File: src/rtl/packer_pkg.sv
// Shared defaults and lane/word types for the byte-to-word packer.
package packer_pkg;

    localparam int unsigned DEF_DATA_WIDTH     = 8;
    localparam int unsigned DEF_BYTES_PER_WORD = 4;
    localparam int unsigned DEF_IDX_WIDTH      = $clog2(DEF_BYTES_PER_WORD);

    typedef logic [DEF_DATA_WIDTH-1:0]        lane_t;
    typedef lane_t [DEF_BYTES_PER_WORD-1:0]   word_t;
    typedef logic [DEF_IDX_WIDTH-1:0]         lane_idx_t;

endpackage

File: src/rtl/byte_word_packer.sv
// Packs a valid/ready byte stream into BYTES_PER_WORD-lane words; in_last flushes a partial word.
// Build option PACKER_MSB_FIRST_EN selects big-endian lane fill (first byte in the top lane).
module byte_word_packer
    import packer_pkg::*;
#(
    parameter int unsigned DATA_WIDTH     = DEF_DATA_WIDTH,
    parameter int unsigned BYTES_PER_WORD = DEF_BYTES_PER_WORD,
    parameter int unsigned CNT_WIDTH      = $clog2(BYTES_PER_WORD + 1)
) (
    input  logic                                       clk,
    input  logic                                       rst,
    input  logic                                       in_valid,
    output logic                                       in_ready,
    input  logic [DATA_WIDTH-1:0]                      in_byte,
    input  logic                                       in_last,
    output logic                                       out_valid,
    input  logic                                       out_ready,
    output logic [BYTES_PER_WORD-1:0][DATA_WIDTH-1:0]  out_word,
    output logic [CNT_WIDTH-1:0]                       out_count,
    output logic [15:0]                                word_cnt
);

    localparam int unsigned IDX_WIDTH = $clog2(BYTES_PER_WORD);
    localparam logic [IDX_WIDTH-1:0] LAST_IDX = IDX_WIDTH'(BYTES_PER_WORD - 1);

    logic [BYTES_PER_WORD-1:0][DATA_WIDTH-1:0] acc_q, acc_d;
    logic [BYTES_PER_WORD-1:0][DATA_WIDTH-1:0] out_word_q;
    logic [IDX_WIDTH-1:0]                      idx_q;
    logic [IDX_WIDTH-1:0]                      pos;
    logic [CNT_WIDTH-1:0]                      out_count_q;
    logic                                      out_valid_q;
    logic [15:0]                               word_cnt_q;
    logic                                      in_fire;
    logic                                      out_fire;
    logic                                      complete;

    assign in_ready = !out_valid_q || out_ready;
    assign in_fire  = in_valid && in_ready;
    assign out_fire = out_valid_q && out_ready;
    assign complete = in_fire && ((idx_q == LAST_IDX) || in_last);

`ifdef PACKER_MSB_FIRST_EN
    assign pos = LAST_IDX - idx_q;
`else
    assign pos = idx_q;
`endif

    // Accumulator is cleared on every completion, so unwritten lanes are already zero.
    always_comb begin
        acc_d      = acc_q;
        acc_d[pos] = in_byte;
    end

    always_ff @(posedge clk) begin
        if (rst) begin
            acc_q       <= '0;
            idx_q       <= '0;
            out_word_q  <= '0;
            out_count_q <= '0;
            out_valid_q <= 1'b0;
            word_cnt_q  <= '0;
        end else begin
            if (out_fire) begin
                word_cnt_q <= word_cnt_q + 16'd1;
            end
            if (complete) begin
                out_word_q  <= acc_d;
                out_count_q <= CNT_WIDTH'(idx_q) + CNT_WIDTH'(1);
                out_valid_q <= 1'b1;
                acc_q       <= '0;
                idx_q       <= '0;
            end else begin
                if (out_fire) begin
                    out_valid_q <= 1'b0;
                end
                if (in_fire) begin
                    acc_q <= acc_d;
                    idx_q <= idx_q + IDX_WIDTH'(1);
                end
            end
        end
    end

    assign out_valid = out_valid_q;
    assign out_word  = out_word_q;
    assign out_count = out_count_q;
    assign word_cnt  = word_cnt_q;

endmodule
File: config.mk
export PLATFORM = ihp-sg13g2
export DESIGN_NAME = byte_word_packer
export DESIGN_NICKNAME = d
export VERILOG_FILES = /design/src/rtl/packer_pkg.sv /design/src/rtl/byte_word_packer.sv
export SDC_FILE = /design/constraint.sdc
export NUM_CORES = 1
export LEC_CHECK = 0
export BUFFER_PORTS_ARGS = -buffer_cell sg13g2_buf_2
export CORE_MARGIN = 25
export CORE_UTILIZATION = 44
export DETAILED_ROUTE_END_ITERATION = 12
export PLACE_DENSITY = 0.76
export SYNTH_ARGS = -nofsm -noshare
export SYNTH_HDL_FRONTEND = slang
export SYNTH_SLANG_ARGS = --single-unit
File: constraint.sdc
create_clock -name clk -period 1.9 [get_ports clk]
set_input_delay 0.19 -clock clk [delete_from_list [all_inputs] [get_ports clk]]
set_output_delay 0.19 -clock clk [all_outputs]
set_load 0.03 [all_outputs]
# Yosys cells after proc, flatten, opt, wreduce, memory -nomap -nowiden
# Index checks and enable logic that the tools add are counted.
[word_totals]
reg_bits = 86
word_cells = 32
[op_classes]
add_sub_neg = 3
n_lt_le_gt_ge = 2
eq_ne = 1
muxes = 5
reduce_logical = 9
[ops]
columns = ["op", "count"]
rows = [
  ["$bwmux 32", 1],
  ["$add 16x1->16 const B", 1],
  ["$demux 8 s2", 1],
  ["$mux 8", 1],
  ["$logic_and 1x1->1", 4],
  ["$add 2x1->3 const B", 1],
  ["$lt 2x3->1 const B", 1],
  ["$add 2x1->2 const B", 1],
  ["$eq 2x2->1 const B", 1],
  ["$ge 2x1->1 const B", 1],
  ["$logic_or 1x1->1", 2],
  ["$mux 1", 2],
  ["$reduce_bool 2->1", 1],
  ["$reduce_or 2->1", 1],
  ["$logic_not 1->1", 1],
]

# Depth between registers and ports, before layout
# Gate-level depths: netlist of run 1.
[depth]
depth_word = 5
ltp_mapped = 7
ltp_nobuf = 4

# Worst setup path after synthesis of run 1
# No wires, ideal clock.
[synth_path]
path_type = "register to register"
start = "register word_cnt_q[5] (netlist: word_cnt[5])"
end = "register word_cnt_q[12] (netlist: word_cnt[12])"
t_arrival_ns = 1.017
setup_slack_ns = 0.761
path_stages_with_launch = 5
path_cell_list = "dfrbpq_1 > nand4_1 > or2_1 > nor3_1 > mux2_1"
[synth_via]
elab_chain_cells = 1
[synth_lines]
columns = ["element", "line_no", "rtl"]
rows = [
  ["start, declared", "byte_word_packer.sv:32", "logic [15:0] word_cnt_q;"],
  ["start signal, assigned", "byte_word_packer.sv:64", "word_cnt_q <= word_cnt_q + 16'd1;"],
  ["$add 16x1->16", "byte_word_packer.sv:64", ""],
]
# Every way passes these cells.
# A chain may end at the register's enable or synchronous reset.

# Worst setup path after layout of run 1
[layout_path]
start = "register idx_q[0]"
end = "register acc_q[9] (netlist bit)"
[layout_via]
elab_chain_cells = 5
word_cells_on_any_way = 10
cone_classes = "order compare: 2; eq/ne: 1; mux: 3; reduce/logical: 4"
[layout_lines]
columns = ["element", "line_no", "rtl"]
rows = [
  ["start, declared", "byte_word_packer.sv:28", "logic [IDX_WIDTH-1:0] idx_q;"],
  ["start signal, assigned", "byte_word_packer.sv:78", "idx_q <= idx_q + IDX_WIDTH'(1);"],
  ["$lt 2x3->1 (implied by the code) or $ge 2x1->1 (tied branches)", "byte_word_packer.sv:51", "acc_d[pos] = in_byte;"],
  ["$logic_and 1x1->1 (implied by the code)", "byte_word_packer.sv:51", ""],
  ["$mux 8 (implied by the code)", "byte_word_packer.sv:51", ""],
  ["$demux 8 s2", "byte_word_packer.sv:51", ""],
  ["$bwmux 32", "byte_word_packer.sv:51", ""],
  ["end signal, assigned", "byte_word_packer.sv:56", "acc_q <= '0;"],
  ["end signal, assigned", "byte_word_packer.sv:70", "acc_q <= '0;"],
  ["end signal, assigned", "byte_word_packer.sv:77", "acc_q <= acc_d;"],
  ["end, declared", "byte_word_packer.sv:26", "logic [BYTES_PER_WORD-1:0][DATA_WIDTH-1:0] acc_q, acc_d;"],
]
# Several ways; a longest one is shown, not always the timed one.

==> run summary, run 1 <==
Flops & latches, synth - 86
Yosys top cell by area - dfrbpq_1
Max Clock Freq - 712 MHz
Outcome - finished, violations left
Final setup fails - 0
Syn Inst Count - 397
Post-cts resize count - 0
Hold path depth - 2
Fin Clk Skew - 0.00817 ns
Pre-antenna DRT Iters - 4
Min-Delay Path Class - in2reg
Metal3 routed WL - 6070 microns
First-pass GRT wire length - 22200 microns
Relative slew margins - 87.3%
Setup_tns - 0 ns
Initial core utilization - 45.2%
Yosys warning total - 1
Min-Delay Endpoint - out_word[10]$_SDFFE_PP0P_
Final period utilization - 73.9%
Sequential share of the synthesized area - 55.6%
Hold Crit Start - rst
Maxcap violations - 0
Crit Path Max Fanout - 7
Fin util - 55.1%
Area grow syn2layout - 21.9%
Max VDD drop - 0.00333 V
Max layer used - Metal4
Vias per std cell - 5.39
DR DRC count - 0
Site row count - 34
Library cells used by synthesis - 27
Post-CTS Hold Buffers - 0
Metal2 wire length - 7810 microns
Register-to-register setup slack - 0.50 ns
Period minus WS final - 1.40 ns
DR iter-0 viols - 141
CP Launch Type - flop
Num CTS Buffers - 17
Clock sink total - 86
Clock tree buffer depth - 2
Boundary Pins - 66
CP Data Required Time - 2.11 ns
IO buf count - 65
Initial antenna violation count - 0
DR WL Metal4 - 341 microns
RSZ-0062 raised after global routing - false
Final Max Slew Viols - 0
Final Hold Vio Count - 0
Violated checks - fanout limit
Clock Tree Root - buf_4
R2r startpoint - idx_q[0]$_SDFFE_PP0P_
Synth top area cells - dfrbpq_1 56%, mux2_1 16%, nor2_1 7.6%
Die area - 0.0329 sq mm
Final ANT Viol Nets - 0
Ys flop type - dfrbpq_1
Worst reg2reg path depth - 5
Largest net degree at the start of global routing - 17
CTS H-tree lvls - 4
Pwr Density - 433 mW/mm^2
Post-CTS Setup Bufs - 0
Max-fanout violation count - 1
Clock slew seen by the registers of the worst setup and hold paths - 0.03 ns
Number of fill cells in the layout - 927
Via count - 3129
Pleak - 0.515 uW
Drt total wl - 14200 microns
TritonCTS clock tree - built
Final net count - 586
HPWL Detailed - 11200 microns
Crit. End Element - flop
Number of diodes - 0
Fraction of layout cells with a size suffix above 1 - 15.0%
GRT overflow - 0
N_taps - 0
Least-Margin Pin Slew - 0.319 ns
Crit path kind - reg2reg
Number of global-route vias before repair - 3223
Reg-to-Reg End - acc_q[9]$_SDFFE_PP0P_
Critical Path AT - 1.62 ns
Die H - 181 microns
Worst-Skew Late Latency - 0.33 ns
Die width - 181 microns
GPL Wtd Cong - 0.503
Mapped cell area - 0.00758 sq mm
Total core area - 0.0168 sq mm
Synth top area share - 55.6%
Tot GR Track Use - 5.94%
Routed wire per std cell - 24.5 microns
Syn avg cell area - 19.1 sq um
## synthesized netlist by cell type (4+ instances only)
| library cell | n |
|---|---|
| dfrbpq_1 | 86 |
| nor2_1 | 79 |
| mux2_1 | 67 |
| nor3_1 | 37 |
| and2_1 | 33 |
| buf_2 | 13 |
| buf_1 | 9 |
| a21oi_1 | 8 |
| nand3_1 | 8 |
| nand2_1 | 7 |
| o21ai_1 | 7 |
| nand4_1 | 6 |
| xor2_1 | 6 |
| nor2b_1 | 5 |
| inv_1 | 4 |
| or3_1 | 4 |
## power breakdown
| part | internal (uW) | switching [uW] |
|---|---|---|
| Clock | 650 | 468 |
| Combinational | 131 | 200 |
| Sequential | 2530 | 23.7 |
## layout by cell type (no fill, tap or decap), types with 5 or more instances in the layout
master and instances:
inv_1 14, and2_1 33, buf_1 32, nor2_1 79, tiehi 86, a21oi_1 8
o21ai_1 7, dfrbpq_1 86, mux2_1 67, nor3_1 37, nand3_1 8, nand2_1 7
buf_8 16, nand4_1 6, buf_2 65, xor2_1 6, nor2b_1 5
## metrics by stage
stage,instance area [sq um],hold slack [ns],setup slack [ns],power (uW),instances
2_1_floorplan,8200,0.318,0.761,2800,482
3_5_place_dp,8790,0.307,0.486,2910,554
4_1_cts,9240,0.0300,0.499,4030,581
6_report,9240,0.0446,0.496,4000,581
3_3_place_gp,8790,0.302,0.504,2900,554
5_1_grt,9240,0.0161,0.372,4140,581
## per-layer routing
layer   vias up  global-route usage (%)
Metal4        0                       0
Metal2     1377                    15.6
Metal5        -                       0
Metal3       65                    8.90
Metal1     1687                       -
## how the worst max path moves through the flow
stage	startpoint	to	slack (ns)
after detailed placement	out_ready	acc_q[11]$_SDFFE_PP0P_	0.49
after global routing	out_valid$_SDFFE_PP0P_	acc_q[9]$_SDFFE_PP0P_	0.37
after floorplan	word_cnt[5]$_SDFFE_PP0P_	word_cnt[12]$_SDFFE_PP0P_	0.76
after CTS	idx_q[0]$_SDFFE_PP0P_	acc_q[9]$_SDFFE_PP0P_	0.50
final	idx_q[0]$_SDFFE_PP0P_	acc_q[9]$_SDFFE_PP0P_	0.50
after global placement	out_ready	acc_q[0]$_SDFFE_PP0P_	0.50
## worst max-delay path, stage by stage, from the launching register on
cell and delay [ns]:
dfrbpq_1 0.25, nor2b_1 0.28, nand3_1 0.25, buf_1 0.23, mux2_1 0.19, and2_1 0.09
## cell families (layout without fill, tap and decap cells)
logic type                Yosys count  after routing  share of synthesized area [%]
AOI/OAI and AO/OA                  16             16                           1.96
xor gates and xnor gates            9              9                           1.72
buffers and inverters              29            128                           3.28
DFF                                86             86                           55.6
muxes                              67             67                           16.0
other                               1             86                         0.0957
and+or+nand+nor                   189            189                           21.3
## registers in the layout, summed over array words and instances, names as in the netlist
signal     cells
word_cnt      16
idx_q          2
out_count      3
acc_q         32
out_word      32
out_valid      1
## final cells by class
cell class / count / area [sq um] / share of cell area (%)
tie: 86 / 624 / 6.76
clock inverter: 10 / 54.4 / 0.589
inverter: 4 / 21.8 / 0.236
timing repair buffer: 97 / 822 / 8.90
sequential: 86 / 4210 / 45.6
multi-input combinational: 281 / 3110 / 33.7
clock buffer: 17 / 392 / 4.24
Power figures use the tool's default switching activity.
==> run 2, diff against run 1 <==
- ABC_AREA: not set -> 1
- PLACE_DENSITY: 0.76 -> 0.8
- clock period: 1.9 -> 1.2 ns (I/O delays scaled with it)
==> run 2 against run 1 <==
Net effect: the flow finishes with violations (fanout limit, setup timing); via count up 16%; global-route usage up 0.73 points; synthesized cell count up 18%; critical path type unchanged; critical endpoint is now word_cnt[13]$_SDFFE_PP0P_.
==> run summary, run 2 <==
Commonest non-fill, non-tap cells in the layout - 113 x nand2_1, 86 x tiehi, 83 x dfrbpq_1
Die width - 178 microns
Number of global-route vias before repair - 3686
Max Clock Freq - 696 MHz
Max-fanout violation count - 1
Grt Metal3 use - 9.86%
Commonest cells in the netlist - 126 x nand2_1, 86 x dfrbpq_1, 57 x inv_1
Boundary Pins - 66
Drt total wl - 15800 microns
Crit. End Element - flop
DR iter-0 viols - 256
Mapped cell area - 0.00717 sq mm
Maxcap violations - 0
Die area - 0.0316 sq mm
Final Hold Vio Count - 0
Clock sink total - 86
Number of fill cells in the layout - 819
Sequential cell area - 0.00422 sq mm
Fraction of layout cells with a size suffix above 1 - 26.1%
CP Data Required Time - 1.41 ns
Final period utilization - 120%
CTS H-tree lvls - 4
Final setup fails - 53
Initial antenna violation count - 0
Total core area - 0.0159 sq mm
Hold Crit Start - out_ready
Clock slew seen by the registers of the worst setup and hold paths - 0.04 ns
Min-Delay Path Class - in2reg
Yosys warning total - 1
Max stage delay on crit path - 0.22 ns
Tot GR Track Use - 6.67%
Fin Clk Skew - 0.00704 ns
Violated checks - fanout limit, setup timing
Vias per std cell - 5.16
Largest net degree at the start of global routing - 17
Clock tree buffer depth - 2
IO buf count - 65
Register-to-register setup slack - -0.24 ns
HPWL Detailed - 11600 microns
GPL Wtd Cong - 0.546
Crit Path Max Fanout - 3
Initial core utilization - 45.2%
Most Used Layer, Global Route - Metal2
Pleak - 0.432 uW
DR DRC count - 0
Yosys top cell by area - dfrbpq_1
Die H - 178 microns
CP Cell Sequence - nand2_2 -> nor2_2 -> nand4_1 -> nor3_2 -> nand4_1 -> nor3_2 -> buf_2 -> and2_2 -> nor2_2 -> nor3_2
Global routing usage on Metal4 - 0.347%
TritonCTS clock tree - built
RSZ-0062 raised after global routing - true
Final worst slack - -0.237 ns
Most frequent CP cell - nor3_2
Max VDD drop - 0.00974 V
Period minus WS final - 1.44 ns
Pre-antenna DRT Iters - 4
Relative slew margins - 90.5%
Area of the multi-input gates - 0.00272 sq mm
Critical Path AT - 1.64 ns
Hold path depth - 4
Ys flop type - dfrbpq_1
Setup_tns - -3.50 ns
Outcome - finished, violations left
Library cells used by synthesis - 21
N_taps - 0
Area grow syn2layout - 38.6%
Synth top area cells - dfrbpq_1 59%, nand2_1 13%, a21oi_1 7.0%
Final ANT Viol Nets - 0
Final net count - 706
Flops & latches, synth - 86
Pwr Density - 640 mW/mm^2
Commonest non-fill, non-tap cell in the layout - nand2_1
Syn Inst Count - 467
Site row count - 33
Most common cell in the netlist - nand2_1
CP max-delay cell - nand4_1
First-pass GRT wire length - 23700 microns
Fin util - 62.6%
Reg-to-Reg End - word_cnt[13]$_SDFFE_PP0P_
Synth top area share - 58.8%
Metal2 usage - 17.4%
Sequential share of the synthesized area - 58.8%
CP startpoint - out_valid$_SDFFE_PP0P_
GRT overflow - 0
Worst-Skew Late Latency - 0.34 ns
Crit path kind - reg2reg
Worst reg2reg path depth - 10
Final Max Slew Viols - 0
Clock Tree Root - buf_4
Via count - 3644
Least-Margin Pin Slew - 0.238 ns
Num CTS Buffers - 17
Number of diodes - 0
Min-Delay Endpoint - word_cnt[0]$_SDFFE_PP0P_
Routed wire per std cell - 22.4 microns
R2r startpoint - out_valid$_SDFFE_PP0P_
Syn avg cell area - 15.4 sq um
CP Launch Type - flop
[run 2: kinds of logic after synthesis]
family	Yosys count	share of synthesized area [%]
AOI/OAI and AO/OA	105	13.3
xor gates and xnor gates	1	0.202
buffers and inverters	80	6.71
DFF	86	58.8
other	1	0.101
and+or+nand+nor	194	21.0
[run 2: metrics by stage]
stage	total power (uW)	instance area (sq um)	hold WS (ns)	setup slack (ns)	std cells
2_1_floorplan	4350	8140	0.251	-0.213	552
3_5_place_dp	4470	8940	0.290	-0.191	652
4_1_cts	6320	9570	0.0531	-0.0779	699
3_3_place_gp	4460	8940	0.281	-0.122	652
6_report	6360	9940	0.0757	-0.237	706
5_1_grt	6570	9940	0.0514	-0.311	706
[run 2: worst max path at each step]
| stage | cells after the start | slack [ns] | endpoint |
|---|---|---|---|
| finish | 10 | -0.24 | word_cnt[13]$_SDFFE_PP0P_ |
| global route | 10 | -0.31 | word_cnt[14]$_SDFFE_PP0P_ |
| CTS | 10 | -0.08 | word_cnt[14]$_SDFFE_PP0P_ |
| detailed placement | 10 | -0.19 | word_cnt[15]$_SDFFE_PP0P_ |
| global placement | 10 | -0.12 | word_cnt[15]$_SDFFE_PP0P_ |
| floorplan | 9 | -0.21 | word_cnt[15]$_SDFFE_PP0P_ |
[run 2: power breakdown]
| part | internal, uW | switching, uW | total (uW) |
|---|---|---|---|
| Clock | 1080 | 772 | 1850 |
| Combinational | 187 | 321 | 507 |
| Sequential | 3970 | 25.2 | 4000 |
| Total | 5240 | 1120 | 6360 |
[run 2: critical path: cells and delay by family, from the launching register on]
kind | cells | cell delay, ns
and+or+nand+nor | 9 | 0.98
buffers and inverters | 1 | 0.13
DFF | 1 | 0.19
[run 2: repair_timing]
action | in CTS | in global routing
setup buffers | 14 | 13
pin swaps | 4 | 10
gates resized for setup | 9 | 57
endpoints found under the setup margin | 48 | 73
hold buffers | 1 | 0
endpoints found under the hold margin | 2 | 0
[run 2: per-layer routing]
layer	up-vias	wire (microns)
Metal5	-	0
Metal4	0	488
Metal3	90	6490
Metal2	1623	8840
Metal1	1931	-
[run 2: layout make-up]
| class | count | share of cell area (%) |
|---|---|---|
| tie cells | 86 | 6.28 |
| repair buffers | 145 | 15.7 |
| clock inverters | 10 | 0.548 |
| clock buffers | 22 | 4.31 |
| flip-flops and latches | 86 | 42.5 |
| inverters | 57 | 3.36 |
| multi-input cells | 300 | 27.4 |
==> run 3, diff against run 2 <==
- PLACE_DENSITY: 0.8 -> 0.77
- clock period: 1.2 -> 1.67 ns (I/O delays scaled with it)
==> run 3 against run 2 <==
Net effect: the flow finishes with violations (fanout limit); first-iteration DRC count shrank 29%; total power is 30% lower; critical endpoint is now word_cnt[15]$_SDFFE_PP0P_; fmax down 7.4%; cell area is 9.5% lower; utilization shrank 5.9 points; routed wire length is 14% lower; cell count fell by 5.8%; non-clock buffer count fell by 36; setup slack improved by 0.36 ns.
==> run summary, run 3 (synthesis gave the netlist of run 2 again) <==
Outcome - finished, violations left
Violated checks - fanout limit
Final Max Slew Viols - 0
Die width - 178 microns
IO buf count - 65
HPWL Detailed - 10800 microns
Commonest non-fill, non-tap cell in the layout - nand2_1
CTS H-tree lvls - 4
Die area - 0.0316 sq mm
Sequential cell area - 0.00421 sq mm
Site row count - 33
Final net count - 670
Largest delay contributor family on the critical path - simple AND/OR/NAND/NOR gates
Pleak - 0.464 uW
Crit Path Max Fanout - 6
Commonest non-fill, non-tap cells in the layout - 126 x nand2_1, 86 x dfrbpq_1, 86 x tiehi
Combinational Power Share - 6.3%
Initial antenna violation count - 0
DR iter-0 viols - 183
Max Clock Freq - 644 MHz
Crit. End Element - flop
Crit path kind - reg2reg
P_int - 3670 uW
Fraction of layout cells with a size suffix above 1 - 14.1%
Clock sink total - 86
Boundary Pins - 66
Fin util - 56.7%
Area of the multi-input gates - 0.00247 sq mm
Tot GR Track Use - 6.08%
Post-cts resize count - 0
GRT overflow - 0
Max-fanout violation count - 1
Register share of total power - 65.0%
CP Cell Sequence - nand2_2 -> nor2_2 -> nand4_1 -> nor3_2 -> nand4_1 -> nor3_2 -> nand3_1 -> nand2b_2 -> nor2b_2
Relative slew margins - 89.6%
Sw Ratio - 16.9%
Least-Margin Pin Slew - 0.261 ns
Final Hold Vio Count - 0
Fin area - 0.00899 sq mm
Num CTS Buffers - 17
Max stage delay on crit path - 0.22 ns
Final ANT Viol Nets - 0
Clock slew seen by the registers of the worst setup and hold paths - 0.03 ns
Via count - 3345
Max VDD drop - 0.00449 V
Drt total wl - 13600 microns
Routed wire per std cell - 20.4 microns
Total core area - 0.0159 sq mm
Period minus WS final - 1.55 ns
Clock power share - 28.7%
CP Launch Type - flop
Pwr Density - 491 mW/mm^2
Fin Clk Skew - 0.00354 ns
GPL Wtd Cong - 0.502
Switch Pwr - 747 uW
Clock tree buffer depth - 2
Hold slack final - 0.0605 ns
Critical Path AT - 1.76 ns
Pre-CTS setup slack - 0.116 ns
Clock Tree Root - buf_4
Die H - 178 microns
Overall power - 4420 uW
Final setup fails - 0
Vias per std cell - 5.03
Worst-Skew Late Latency - 0.33 ns
Number of diodes - 0
Number of global-route vias before repair - 3480
CP bufs+invs - 0
DR DRC count - 0
N_taps - 0
Maxcap violations - 0
CP max-delay cell - dfrbpq_1
Final worst slack - 0.118 ns
Placed Area - 0.00849 sq mm
Area grow syn2layout - 25.4%
TritonCTS clock tree - built
First-pass GRT wire length - 21600 microns
Min-Delay Path Class - in2reg
CP Data Required Time - 1.88 ns
Pre-antenna DRT Iters - 4
Number of fill cells in the layout - 909
Largest net degree at the start of global routing - 17
Initial core utilization - 45.2%
Final period utilization - 92.9%
-- run 3: per-stage QoR --
step / cells / TNS, ns
6_report: 665 / 0
5_1_grt: 665 / -0.0120
4_1_cts: 659 / 0
3_5_place_dp: 631 / 0
3_3_place_gp: 631 / 0
2_1_floorplan: 552 / 0
-- run 3: layout make-up --
class	instances	share of cell area, %
tie cells	86	6.94
flip-flops and latches	86	46.8
repair buffers	109	10.3
clock inverters	10	0.605
clock buffers	17	4.36
multi-input cells	300	27.5
inverters	57	3.45
-- run 3: power by group through the flow --
stage | Clock (uW) | Combinational [uW] | Sequential [uW]
floorplan | 0 | 153 | 2930
global placement | 0 | 266 | 2900
detailed placement | 0 | 273 | 2900
CTS | 1300 | 276 | 2870
global route | 1390 | 314 | 2880
finish | 1270 | 278 | 2870
-- run 3: final timing paths --
check,from,end,slack (ns),cells past startpoint
worst max-delay path,out_valid$_SDFFE_PP0P_,word_cnt[15]$_SDFFE_PP0P_,0.12,9
worst max register to register,out_valid$_SDFFE_PP0P_,word_cnt[15]$_SDFFE_PP0P_,0.12,9
worst min-delay path,out_ready,word_cnt[0]$_SDFFE_PP0P_,0.06,3
worst min register to register,out_word[15]$_SDFFE_PP0P_,out_word[15]$_SDFFE_PP0P_,0.29,2
-- run 3: worst reg2reg max path, stage by stage (launching register included) --
cell and delay, ns:
dfrbpq_1 0.22, nand2_2 0.07, nor2_2 0.09, nand4_1 0.19, nor3_2 0.15, nand4_1 0.20, nor3_2 0.21, nand3_1 0.16
nand2b_2 0.05, nor2b_2 0.09
-- run 3: timing repair --
action | in CTS | in global routing
hold endpoints to repair | 2 | 0
endpoints found under the setup margin | 0 | 2
setup buffers | 0 | 6
hold buffers | 1 | 0
-- run 3: metal layers --
| metal | routed length, microns | GRT usage (%) | vias to the layer above | part of all wire (%) |
|---|---|---|---|---|
| Metal1 | - | - | 1844 | - |
| Metal2 | 7820 | 16.4 | 1460 | 58 |
| Metal3 | 5530 | 8.80 | 41 | 41 |
| Metal4 | 219 | 0 | 0 | 1.6 |
| Metal5 | 0 | 0 | - | 0 |
